==> config.mk <==
export PLATFORM = ihp-sg13g2
export DESIGN_NAME = decode_issue_ctrl
export DESIGN_NICKNAME = d
export VERILOG_FILES = /design/src/rtl/decode_issue_ctrl.sv
export SDC_FILE = /design/constraint.sdc
export NUM_CORES = 1
export LEC_CHECK = 0
export BUFFER_PORTS_ARGS = -buffer_cell sg13g2_buf_4
export CORE_UTILIZATION = 56
export DETAILED_ROUTE_END_ITERATION = 8
export PLACE_DENSITY = 0.88
export SETUP_SLACK_MARGIN = 0.3
export SYNTH_ARGS = -nofsm -noshare
export SYNTH_HDL_FRONTEND = slang
export SYNTH_SLANG_ARGS = --single-unit
==> constraint.sdc <==
create_clock -name clk -period 1.3 [get_ports clk]
set_input_delay 0.13 -clock clk [delete_from_list [all_inputs] [get_ports clk]]
set_output_delay 0.13 -clock clk [all_outputs]
set_load 0.05 [all_outputs]
==> src/rtl/decode_issue_ctrl.sv <==
// Decode-stage sequencer: 2-entry skid buffer between fetch and EX, with head-opcode
// classification for the immediate extender and a saturating illegal-opcode counter.
module decode_issue_ctrl #(
  parameter int XLEN      = 32,
  parameter int ILL_CNT_W = 8
) (
  input  logic                 clk,
  input  logic                 rst,
  input  logic                 flush,
  input  logic                 instr_valid,
  input  logic [XLEN-1:0]      instr,
  input  logic [XLEN-1:0]      pc,
  output logic                 instr_ready,
  output logic                 dec_valid,
  input  logic                 dec_ready,
  output logic [XLEN-1:0]      InstrD,
  output logic [XLEN-1:0]      PCD,
  output logic [24:0]          Imm,
  output logic [2:0]           ImmSrcD,
  output logic                 illegal,
  output logic [ILL_CNT_W-1:0] ill_cnt
);

  // state | meaning
  // EMPTY | no buffered instruction
  // ONE   | head entry valid
  // FULL  | head and skid entries valid, fetch stalled
  typedef enum logic [1:0] {
    EMPTY = 2'd0,
    ONE   = 2'd1,
    FULL  = 2'd2
  } occ_t;

  occ_t            state, state_next;
  logic            ready_q;
  logic [XLEN-1:0] head_instr, head_pc, skid_instr, skid_pc;
  logic            head_load, head_from_skid, skid_load;
  logic            accept, issue;
  logic [2:0]      src_raw;
  logic            ill_raw;

  assign accept    = instr_valid & ready_q;
  assign dec_valid = (state != EMPTY);
  assign issue     = dec_valid & dec_ready;

  always_comb begin
    state_next     = state;
    head_load      = 1'b0;
    head_from_skid = 1'b0;
    skid_load      = 1'b0;
    case (state)
      EMPTY: begin
        if (accept) begin
          state_next = ONE;
          head_load  = 1'b1;
        end
      end
      ONE: begin
        if (accept && !issue) begin
          state_next = FULL;
          skid_load  = 1'b1;
        end else if (accept && issue) begin
          head_load = 1'b1;
        end else if (issue) begin
          state_next = EMPTY;
        end
      end
      FULL: begin
        if (issue) begin
          state_next     = ONE;
          head_load      = 1'b1;
          head_from_skid = 1'b1;
        end
      end
      default: state_next = EMPTY;
    endcase
    // Redirect discards everything, including an instruction accepted this cycle.
    if (flush) begin
      state_next     = EMPTY;
      head_load      = 1'b0;
      head_from_skid = 1'b0;
      skid_load      = 1'b0;
    end
  end

  always_ff @(posedge clk) begin
    if (rst) begin
      state      <= EMPTY;
      ready_q    <= 1'b1;
      head_instr <= '0;
      head_pc    <= '0;
      skid_instr <= '0;
      skid_pc    <= '0;
      ill_cnt    <= '0;
    end else begin
      state   <= state_next;
      ready_q <= (state_next != FULL);
      if (head_load) begin
        head_instr <= head_from_skid ? skid_instr : instr;
        head_pc    <= head_from_skid ? skid_pc    : pc;
      end
      if (skid_load) begin
        skid_instr <= instr;
        skid_pc    <= pc;
      end
      if (issue && illegal && (ill_cnt != '1))
        ill_cnt <= ill_cnt + ILL_CNT_W'(1);
    end
  end

  always_comb begin
    src_raw = 3'b111;
    ill_raw = 1'b0;
    case (head_instr[6:0])
      7'b0010011, 7'b0000011, 7'b1100111: src_raw = 3'b000;
      7'b0100011:                         src_raw = 3'b001;
      7'b1100011:                         src_raw = 3'b010;
      7'b1101111:                         src_raw = 3'b011;
      7'b0110111, 7'b0010111:             src_raw = 3'b100;
      7'b0110011, 7'b1110011, 7'b0001111: src_raw = 3'b111;
      default:                            ill_raw = 1'b1;
    endcase
  end

  assign instr_ready = ready_q;
  assign InstrD      = head_instr;
  assign PCD         = head_pc;
  assign Imm         = head_instr[31:7];
  assign ImmSrcD     = dec_valid ? src_raw : 3'b111;
  assign illegal     = dec_valid & ill_raw;

endmodule

==> results of run 1 <==
-- synth_stat cells (all sizes together) --
cell type	count
nand3	9
xnor2	1
a221oi	2
nor2	138
o21ai	4
or2	3
nand2	135
nand2b	2
mux2	70
nand3b	1
buf	85
nor3	67
inv	6
and3	3
and4	2
and2	1
nor2b	8
nand4	6
or3	2
nor4	6
a21oi	68
tiehi	1
or4	4
a21o	2
dfrbpq	139
-- where the power goes --
| group | internal [W] | switching [W] | total (W) |
|---|---|---|---|
| logic | 0.000951 | 0.00112 | 0.00207 |
| registers | 0.00601 | 0.000137 | 0.00615 |
| clock network | 0.00369 | 0.00189 | 0.00558 |
| total | 0.0106 | 0.00315 | 0.0138 |
-- per-stage QoR --
stage / hold WS, ns / utilization / TNS [ns] / power, W / cells
after floorplan: 0.229 / - / 0 / 0.00718 / 903
after global placement: 0.282 / 0.707 / 0 / 0.00755 / 1084
after detailed placement: 0.290 / 0.707 / 0 / 0.00758 / 1084
after CTS: 0.0519 / 0.924 / -0.183 / 0.0132 / 1261
after global routing: 0.0669 / 0.946 / -6.33 / 0.0140 / 1272
final: 0.0825 / 0.946 / -3.38 / 0.0138 / 1272
-- kinds of logic after synthesis --
| kind of cell | after synthesis | synth area share |
|---|---|---|
| compound gates | 76 | 0.0498 |
| xor+xnor | 1 | 0.00101 |
| buf+inv | 91 | 0.102 |
| other cells | 1 | 0.000505 |
| simple gates | 387 | 0.276 |
| flops | 139 | 0.474 |
| mux | 70 | 0.0960 |
-- critical path: stages (launching register included) --
cell      delay [ns]
dfrbpq_2        0.20
buf_2           0.11
nor2_1          0.06
nand4_1         0.06
buf_2           0.10
buf_1           0.08
buf_2           0.07
buf_2           0.07
buf_2           0.07
nand2_2         0.10
buf_1           0.10
or4_1           0.22
a221oi_1        0.21
-- worst min path at each step --
| stage | slack (ns) | end | from |
|---|---|---|---|
| after floorplan | 0.23 | skid_pc[26] | pc[26] |
| after global placement | 0.28 | skid_pc[25] | skid_pc[25] |
| after detailed placement | 0.29 | skid_instr[17] | skid_instr[17] |
| after CTS | 0.05 | skid_instr[30] | rst |
| after global routing | 0.07 | skid_instr[29] | rst |
| final | 0.08 | skid_instr[29] | rst |
-- cells in the final DEF, fill, tap and decap left out, types with 23 or more instances in the layout --
master	count
buf_4	173
buf_1	52
buf_8	73
nor2_2	129
nor3_2	67
nand2_2	122
buf_16	57
buf_2	23
a21oi_2	66
mux2_2	60
tiehi	139
dlygate4sd3_1	65
dfrbpq_1	125
-- timing repair --
action	CTS	global route
hold buffers	65	0
setup buffers	51	11
endpoints found under the hold margin	67	0
pin swaps	109	23
endpoints found under the setup margin	141	146
gates resized for setup	313	55
-- layer usage --
metal   global-route usage  vias up
Metal4              0.0118       30
Metal5                   0        -
Metal2               0.449     4261
Metal3               0.194      766
Metal1                   -     3520
-- sequential cells by signal, indices dropped and copies added (netlist names) --
| register | flops |
|---|---|
| instr_ready | 1 |
| PCD | 32 |
| ill_cnt | 8 |
| InstrD | 32 |
| skid_instr | 32 |
| skid_pc | 32 |
| state | 2 |
-- cell type report --
| cell class | instances | area (um^2) | share of cell area |
|---|---|---|---|
| Multi-Input combinational cell | 534 | 7020 | 0.299 |
| Timing Repair Buffer | 393 | 6950 | 0.297 |
| Sequential cell | 139 | 6830 | 0.292 |
| Clock buffer | 50 | 1510 | 0.0645 |
| Tie cell | 139 | 1010 | 0.0430 |
| Clock inverter | 11 | 59.9 | 0.00255 |
| Inverter | 6 | 52.6 | 0.00224 |
==> results.json, run 1 <==
{
  "startpoint": "InstrD[4]",
  "start_util": 0.580,
  "drtPass1Iterations": 7,
  "first_iter_violations": 1070,
  "finalHoldViolCount": 0,
  "antenna_left": 0,
  "drive_gt1_frac": 0.627,
  "fmax_mhz": 617,
  "viasPerCell": 6.74,
  "clockBufferDepth": 3,
  "syn2layout_area_growth_pct": 63.2,
  "dp_worst_setup_slack_ns": 0.0827,
  "fp.dieH_um": 195,
  "n_fill_cell": 378,
  "track_usage": 0.156,
  "grt_pass1_vias": 8018,
  "worstPathRequired_ns": 1.51,
  "synth-seq-area-share": 0.474,
  "cp.arrival_ns": 1.83,
  "taps": 0,
  "worst_r2r_endpoint": "ill_cnt[5]",
  "nNetsFinal": 1331,
  "vias": 8577,
  "powerDensity_nw_per_um2": 588,
  "place_congestion": 0.553,
  "worstPathMaxFanout": 7,
  "netlist_area_um2": 14400,
  "metal4_length_um": 7010,
  "yosys_warnings": 1,
  "setup_viol_count_final": 40,
  "antenna_found_initial": 0,
  "wl_metal3_um": 18500,
  "ir_worst_vdd_mv": 9.83,
  "hp-class": "in -> reg",
  "drc_errors": 0,
  "cts_tree": "built",
  "max-slew-margin-rel": 0.888,
  "min_period_over_period": 1.25,
  "diodes": 0,
  "status": "complete, but fails checks",
  "drt-total-wl_um": 52700,
  "rsz0062_at_grt": "yes",
  "post-dp-hpwl_um": 22000,
  "worst_pin_slew_ns": 0.282,
  "r2r-start": "InstrD[4]",
  "num_rows": 41,
  "clock-sinks": 139,
  "insertion_delay_ns": 0.38,
  "numCtsBuffers": 49,
  "gr-total-overflow": 0,
  "synthCells": 765,
  "whs_path_depth": 3,
  "crit_type": "reg -> reg",
  "synth_seq_cells": 139,
  "critPathLaunchType": "register",
  "grt_pass1_wl_um": 66700,
  "cts-root-buf": "buf_8",
  "cts_max_level": 5,
  "yosys.area.top_type": "dfrbpq_1",
  "setup_slack_ns": -0.320,
  "yosysTopAreaCellShare": 0.474,
  "power.leakage_nw": 428,
  "r2r_cells": 12,
  "wl_per_cell_um": 41.4,
  "clk_pin_slew_ns": 0.03,
  "io_pins": 172,
  "synth.area.top_cells": "dfrbpq_1 (47%), nor2_2 (9.2%), mux2_2 (8.3%)",
  "drv_fanout": 1,
  "core-area_um2": 24800,
  "worst-r2r-setup-slack_ns": -0.32,
  "skew_ns": 0.00744,
  "period_minus_slack_ns": 1.62,
  "drt-metal2-wl_um": 27100,
  "dieArea_um2": 38100,
  "timing.critical_path.to": "ill_cnt[5]",
  "cap_violations": 0,
  "port_buffers": 171,
  "fin_area_um2": 23400,
  "place_area_um2": 17500,
  "highest_layer": "Metal5",
  "critPathCaptureType": "register",
  "synth_area_per_cell_um2": 18.8,
  "dieWidth_um": 195,
  "failed_checks": "fanout limit, setup timing",
  "slew_viol_final": 0,
  "grt_max_degree": 17,
  "synth.distinct_cells": 36
}
No activity file was read; power rests on OpenSTA's default activity.
==> run 2: changes to the inputs <==
- MAX_ROUTING_LAYER: unset -> Metal4
==> run 2 against run 1 <==
Against the previous run: the flow still finishes with violations (fanout limit, setup timing); worst setup slack worse by 0.0068 ns; sequential power about the same; maximum frequency down 0.42%; clock power about the same; worst hold slack worse by 0.0015 ns; largest power group unchanged; wire length down 0.13%; combinational power about the same; global-route usage up 6.0 points; sequential cell count unchanged.
==> results.json, run 2 (synthesized netlist as in run 1, its figures left out) <==
{
  "min_period_over_period": 1.25,
  "diodes": 0,
  "grt_pass1_vias": 8064,
  "power.leakage_nw": 428,
  "fmax_mhz": 615,
  "taps": 0,
  "worst-r2r-setup-slack_ns": -0.33,
  "cp.arrival_ns": 1.83,
  "drtPass1Iterations": 5,
  "dp_worst_setup_slack_ns": 0.0827,
  "grt_pass1_wl_um": 67100,
  "drv_fanout": 1,
  "layout_common_cells": "buf_4 (173), tiehi (139), nor2_2 (129)",
  "start_util": 0.580,
  "viasPerCell": 6.75,
  "antenna_left": 0,
  "crit_path_max_incr_delay_ns": 0.22,
  "r2r_cells": 12,
  "drt-total-wl_um": 52600,
  "hp-class": "in -> reg",
  "post-dp-hpwl_um": 22000,
  "cap_violations": 0,
  "first_iter_violations": 1078,
  "setup_slack_ns": -0.327,
  "cpMostUsedCell": "buf_2",
  "syn2layout_area_growth_pct": 63.2,
  "gr-total-overflow": 0,
  "max-slew-margin-rel": 0.886,
  "critPathCaptureType": "register",
  "cts_tree": "built",
  "io_pins": 172,
  "clockBufferDepth": 3,
  "seqPwrFrac": 0.446,
  "setup_viol_count_final": 40,
  "critPathLaunchType": "register",
  "power.internal_w": 0.0106,
  "wl_per_cell_um": 41.3,
  "crit_chain": "buf_2, nor2_1, nand4_1, buf_2, buf_1, buf_2, buf_2, buf_2, nand2_2, buf_1, or4_1, a221oi_1",
  "cts-root-buf": "buf_8",
  "r2r-start": "InstrD[4]",
  "worstPathRequired_ns": 1.51,
  "antenna_found_initial": 0,
  "period_minus_slack_ns": 1.63,
  "vias": 8581,
  "timing.critical_path.to": "ill_cnt[5]",
  "cts_max_level": 5,
  "worstPathMaxFanout": 7,
  "clock-sinks": 139,
  "nNetsFinal": 1331,
  "drive_gt1_frac": 0.627,
  "status": "complete, but fails checks",
  "insertion_delay_ns": 0.37,
  "layout_commonest_cell": "buf_4",
  "rsz0062_at_grt": "yes",
  "worst_r2r_endpoint": "ill_cnt[5]",
  "clk_pin_slew_ns": 0.03,
  "dieWidth_um": 195,
  "finalHoldViolCount": 0,
  "port_buffers": 171,
  "slowest_stage": "or4_1",
  "powerDensity_nw_per_um2": 588,
  "slew_viol_final": 0,
  "switching_share": 0.227,
  "fp.dieH_um": 195,
  "power.share.clock": 0.404,
  "place_congestion": 0.690,
  "drc_errors": 0,
  "worst_pin_slew_ns": 0.287,
  "ir_worst_vdd_mv": 9.77,
  "fin_tns_setup_ns": -3.41,
  "grt_max_degree": 17,
  "numCtsBuffers": 49,
  "power.switching_w": 0.00313,
  "track_usage": 0.216,
  "crit_type": "reg -> reg",
  "startpoint": "InstrD[4]",
  "num_rows": 41,
  "skew_ns": 0.00753,
  "combinationalPowerShare": 0.151,
  "dieArea_um2": 38100,
  "failed_checks": "fanout limit, setup timing",
  "core-area_um2": 24800
}
## run 2: critical path: cells and delay by family (launching register included)
kind            cells  cell delay (ns)
buf+inv             7             0.60
simple gates        4             0.44
compound gates      1             0.21
flops               1             0.19
## run 2: worst min-delay path by stage
stage	startpoint	endpoint	slack (ns)	depth (start not counted)
after floorplan	pc[26]	skid_pc[26]	0.23	2
after global placement	skid_pc[25]	skid_pc[25]	0.28	2
after detailed placement	skid_instr[17]	skid_instr[17]	0.29	2
after CTS	rst	skid_instr[30]	0.05	3
after global routing	rst	skid_instr[29]	0.07	3
final	rst	skid_instr[29]	0.08	3
## run 2: through the flow
stage | instance area, um^2 | util | hold slack, ns | power [W] | std cells
after floorplan | 15800 | - | 0.229 | 0.00718 | 903
after global placement | 17500 | 0.707 | 0.282 | 0.00755 | 1084
after detailed placement | 17500 | 0.707 | 0.290 | 0.00758 | 1084
after CTS | 22900 | 0.924 | 0.0519 | 0.0132 | 1261
after global routing | 23400 | 0.946 | 0.0666 | 0.0140 | 1272
final | 23400 | 0.946 | 0.0809 | 0.0138 | 1272
## run 2: power groups by stage
stage	clock network [W]	logic [W]	registers (W)
detailed placement	0	0.00141	0.00616
finish	0.00556	0.00207	0.00614
CTS	0.00528	0.00182	0.00612
global route	0.00572	0.00214	0.00615
floorplan	0	0.000803	0.00638
global placement	0	0.00139	0.00616
## run 2: cell type report
cell class,count,area (um^2)
Clock buffer,50,1510
Clock inverter,11,59.9
Fill cell,378,1330
Inverter,6,52.6
Multi-Input combinational cell,534,7020
Sequential cell,139,6830
Tie cell,139,1010
Timing Repair Buffer,393,6950
## run 2: repair_timing
action	4_1_cts	5_1_grt
setup buffers	51	11
endpoints found under the hold margin	67	0
hold buffers	65	0
setup endpoints to repair	141	146
gates resized for setup	313	55
pin swaps	109	23
## run 2: metal layers
layer	vias to the layer above	routed length, um	global-route usage
Metal4	0	6860	0.0169
Metal3	814	18500	0.194
Metal1	3515	-	-
Metal2	4252	27200	0.444
Metal5	-	0	-
==> run 3: changes to the inputs <==
- CTS_CLUSTER_SIZE: unset -> 6
- PLACE_DENSITY: 0.88 -> 0.82
==> run 3 against run 2 <==
Against the previous run: the run now fails in global routing; area after synthesis unchanged; synthesized cell count is the same.
==> results.json, run 3 <==
{
  "dieWidth_um": 195,
  "yosys_warnings": 1,
  "clockBufferDepth": 3,
  "io_pins": 172,
  "start_util": 0.580,
  "num_rows": 41,
  "post-dp-hpwl_um": 21700,
  "fp.dieH_um": 195,
  "clock-sinks": 139,
  "tool.error": "[ERROR DPL-0033] detailed placement checks failed during check placement.",
  "cts_max_level": 5,
  "synth_common_cells": "dfrbpq_1 (139), nand2_1 (134), nor2_2 (121)",
  "place_area_um2": 17600,
  "numCtsBuffers": 49,
  "synth.area.top_cells": "dfrbpq_1 (47%), nor2_2 (9.2%), mux2_2 (8.3%)",
  "haltStage": "global routing",
  "place_congestion": 0.681,
  "worstEpCategory": "output port",
  "yosysTopAreaCellShare": 0.474,
  "yosys.area.top_type": "dfrbpq_1",
  "synth_seq_cells": 139,
  "port_buffers": 171,
  "antenna_found_initial": 0,
  "synth_area_per_cell_um2": 18.8,
  "status": "aborted with a tool error",
  "synthCells": 765,
  "netlist_area_um2": 14400,
  "yosys.cell_count.top_type": "dfrbpq_1",
  "grt_max_degree": 17,
  "crit_endpoint": "ImmSrcD[1]",
  "cts-root-buf": "buf_8",
  "synthFlopType": "dfrbpq_1",
  "synth-seq-area-share": 0.474,
  "synth.distinct_cells": 36
}
-- run 3: cells by family after synthesis --
logic type / share of synthesized area
simple gates: 0.276
flops: 0.474
buf+inv: 0.102
compound gates: 0.0498
mux: 0.0960
xor+xnor: 0.00101
other cells: 0.000505
-- run 3: repair_timing --
action / CTS
setup buffers: 50
setup endpoints to repair: 142
hold endpoints to repair: 68
gates resized for setup: 349
hold buffers: 67
pin swaps: 141
-- run 3: stage by stage --
stage	utilization	cells	TNS [ns]	worst slack, ns
after floorplan	-	903	0	0.0980
after global placement	0.709	1097	0	0.128
after detailed placement	0.709	1097	0	0.102
after CTS	0.946	1276	-0.200	-0.0657
==> run 4: changes to the inputs <==
- CORE_UTILIZATION: 56 -> 40
- CTS_CLUSTER_SIZE: 6 -> unset
- MAX_ROUTING_LAYER: Metal4 -> unset
- PLACE_DENSITY: 0.82 -> unset
- PLACE_DENSITY_LB_ADDON: unset -> 0.15
- SETUP_SLACK_MARGIN: 0.3 -> unset
==> run 4 against run 3 <==
Against the previous run: the flow now finishes, with violations (fanout limit, setup timing).
==> results.json, run 4 (synthesized netlist as in run 1, its figures left out) <==
{
  "critPathLaunchType": "register",
  "cap_violations": 0,
  "grt_pass1_wl_um": 44400,
  "dieArea_um2": 50400,
  "worst_r2r_endpoint": "ill_cnt[5]",
  "max-slew-margin-rel": 0.910,
  "dp_worst_setup_slack_ns": 0.0600,
  "first_iter_violations": 198,
  "crit_type": "reg -> out",
  "skew_ns": 0.00569,
  "antenna_left": 0,
  "rsz0062_at_grt": "yes",
  "use_metal2": 0.186,
  "drtPass1Iterations": 4,
  "power.leakage_nw": 1100,
  "powerDensity_nw_per_um2": 640,
  "grt.busiest_layer": "Metal2",
  "min_period_over_period": 1.05,
  "finalHoldViolCount": 0,
  "drv_fanout": 1,
  "worst_pin_slew_ns": 0.226,
  "fp.dieH_um": 224,
  "setup_slack_ns": -0.0643,
  "num_rows": 49,
  "r2r-start": "InstrD[4]",
  "place_area_um2": 17400,
  "worstPathMaxFanout": 6,
  "track_usage": 0.0751,
  "grt_pass1_vias": 6843,
  "failed_checks": "fanout limit, setup timing",
  "startpoint": "InstrD[2]",
  "cts-root-buf": "buf_8",
  "taps": 0,
  "status": "complete, but fails checks",
  "clk_pin_slew_ns": 0.03,
  "r2r_cells": 7,
  "total_power_w": 0.0129,
  "place_congestion": 0.527,
  "worstPathRequired_ns": 1.17,
  "clockBufferDepth": 3,
  "worst-r2r-setup-slack_ns": 0.07,
  "slew_viol_final": 0,
  "drt-total-wl_um": 28300,
  "cts_tree": "built",
  "layout_commonest_cell": "buf_4",
  "grt_max_degree": 17,
  "gr-total-overflow": 0,
  "dieWidth_um": 224,
  "post-dp-hpwl_um": 21800,
  "period_minus_slack_ns": 1.36,
  "diodes": 0,
  "io_pins": 172,
  "syn2layout_area_growth_pct": 40.1,
  "ir_worst_vdd_mv": 8.92,
  "use_metal3": 0.121,
  "start_util": 0.410,
  "vias": 6139,
  "antenna_found_initial": 0,
  "fin_area_um2": 20100,
  "insertion_delay_ns": 0.37,
  "viasPerCell": 5.00,
  "n_fill_cell": 1872,
  "clock-sinks": 139,
  "hp-class": "in -> reg",
  "core-area_um2": 35000,
  "timing.critical_path.to": "illegal",
  "cts_max_level": 5,
  "setup_viol_count_final": 4,
  "drive_gt1_frac": 0.418,
  "critPathCaptureType": "output pin",
  "drc_errors": 0,
  "nNetsFinal": 1289,
  "layout_common_cells": "buf_4 (182), tiehi (139), dfrbpq_1 (135)",
  "use_metal4": 0,
  "fmax_mhz": 733,
  "wl_per_cell_um": 23.1,
  "port_buffers": 171,
  "cp.arrival_ns": 1.23,
  "numCtsBuffers": 49
}
run 4: what timing repair did:
| item | CTS | global route |
|---|---|---|
| pin swaps | 3 | 0 |
| setup buffers | 9 | 1 |
| endpoints found under the setup margin | 4 | 14 |
| resized for setup | 11 | 3 |
| hold buffers | 65 | 0 |
| endpoints found under the hold margin | 65 | 0 |
run 4: area by class of cell:
cell class,instances,area (um^2),share of cell area
repair buffers,351,4620,0.230
clock inverters,11,59.9,0.00298
multi-input cells,534,6080,0.302
tie cells,139,1010,0.0501
clock buffers,49,1500,0.0748
inverters,6,32.7,0.00162
flip-flops and latches,139,6820,0.339
run 4: worst min-delay path by stage:
| stage | start | to | slack [ns] | cells after the start |
|---|---|---|---|---|
| 2_1_floorplan | instr[0] | skid_instr[0] | 0.24 | 2 |
| 6_report | rst | skid_pc[0] | 0.03 | 3 |
| 3_3_place_gp | skid_instr[14] | skid_instr[14] | 0.28 | 2 |
| 3_5_place_dp | skid_pc[9] | skid_pc[9] | 0.29 | 2 |
| 4_1_cts | rst | skid_pc[0] | 0.02 | 3 |
| 5_1_grt | rst | skid_pc[9] | 0.02 | 3 |
run 4: per-stage QoR:
step | TNS, ns | hold slack [ns] | instances | utilization
after floorplan | 0 | 0.236 | 903 | -
after global placement | 0 | 0.284 | 1094 | 0.496
after detailed placement | 0 | 0.288 | 1094 | 0.496
after CTS | -0.260 | 0.0187 | 1228 | 0.574
after global routing | -0.600 | 0.0162 | 1229 | 0.574
final | -0.185 | 0.0301 | 1229 | 0.574
run 4: routing by layer:
layer | up-vias | wire [um]
Metal1 | 3422 | -
Metal2 | 2691 | 15500
Metal3 | 26 | 12700
Metal4 | 0 | 130
Metal5 | - | 0
run 4: critical path, stage by stage (launching register included):
cell,delay (ns)
dfrbpq_2,0.20
nor2b_1,0.11
o21ai_1,0.07
and3_2,0.13
inv_1,0.07
and4_1,0.18
buf_8,0.11
run 4: report_power, final:
group / switching, W / internal, W
logic: 0.000845 / 0.000701
registers: 0.0000922 / 0.00601
clock network: 0.00156 / 0.00367
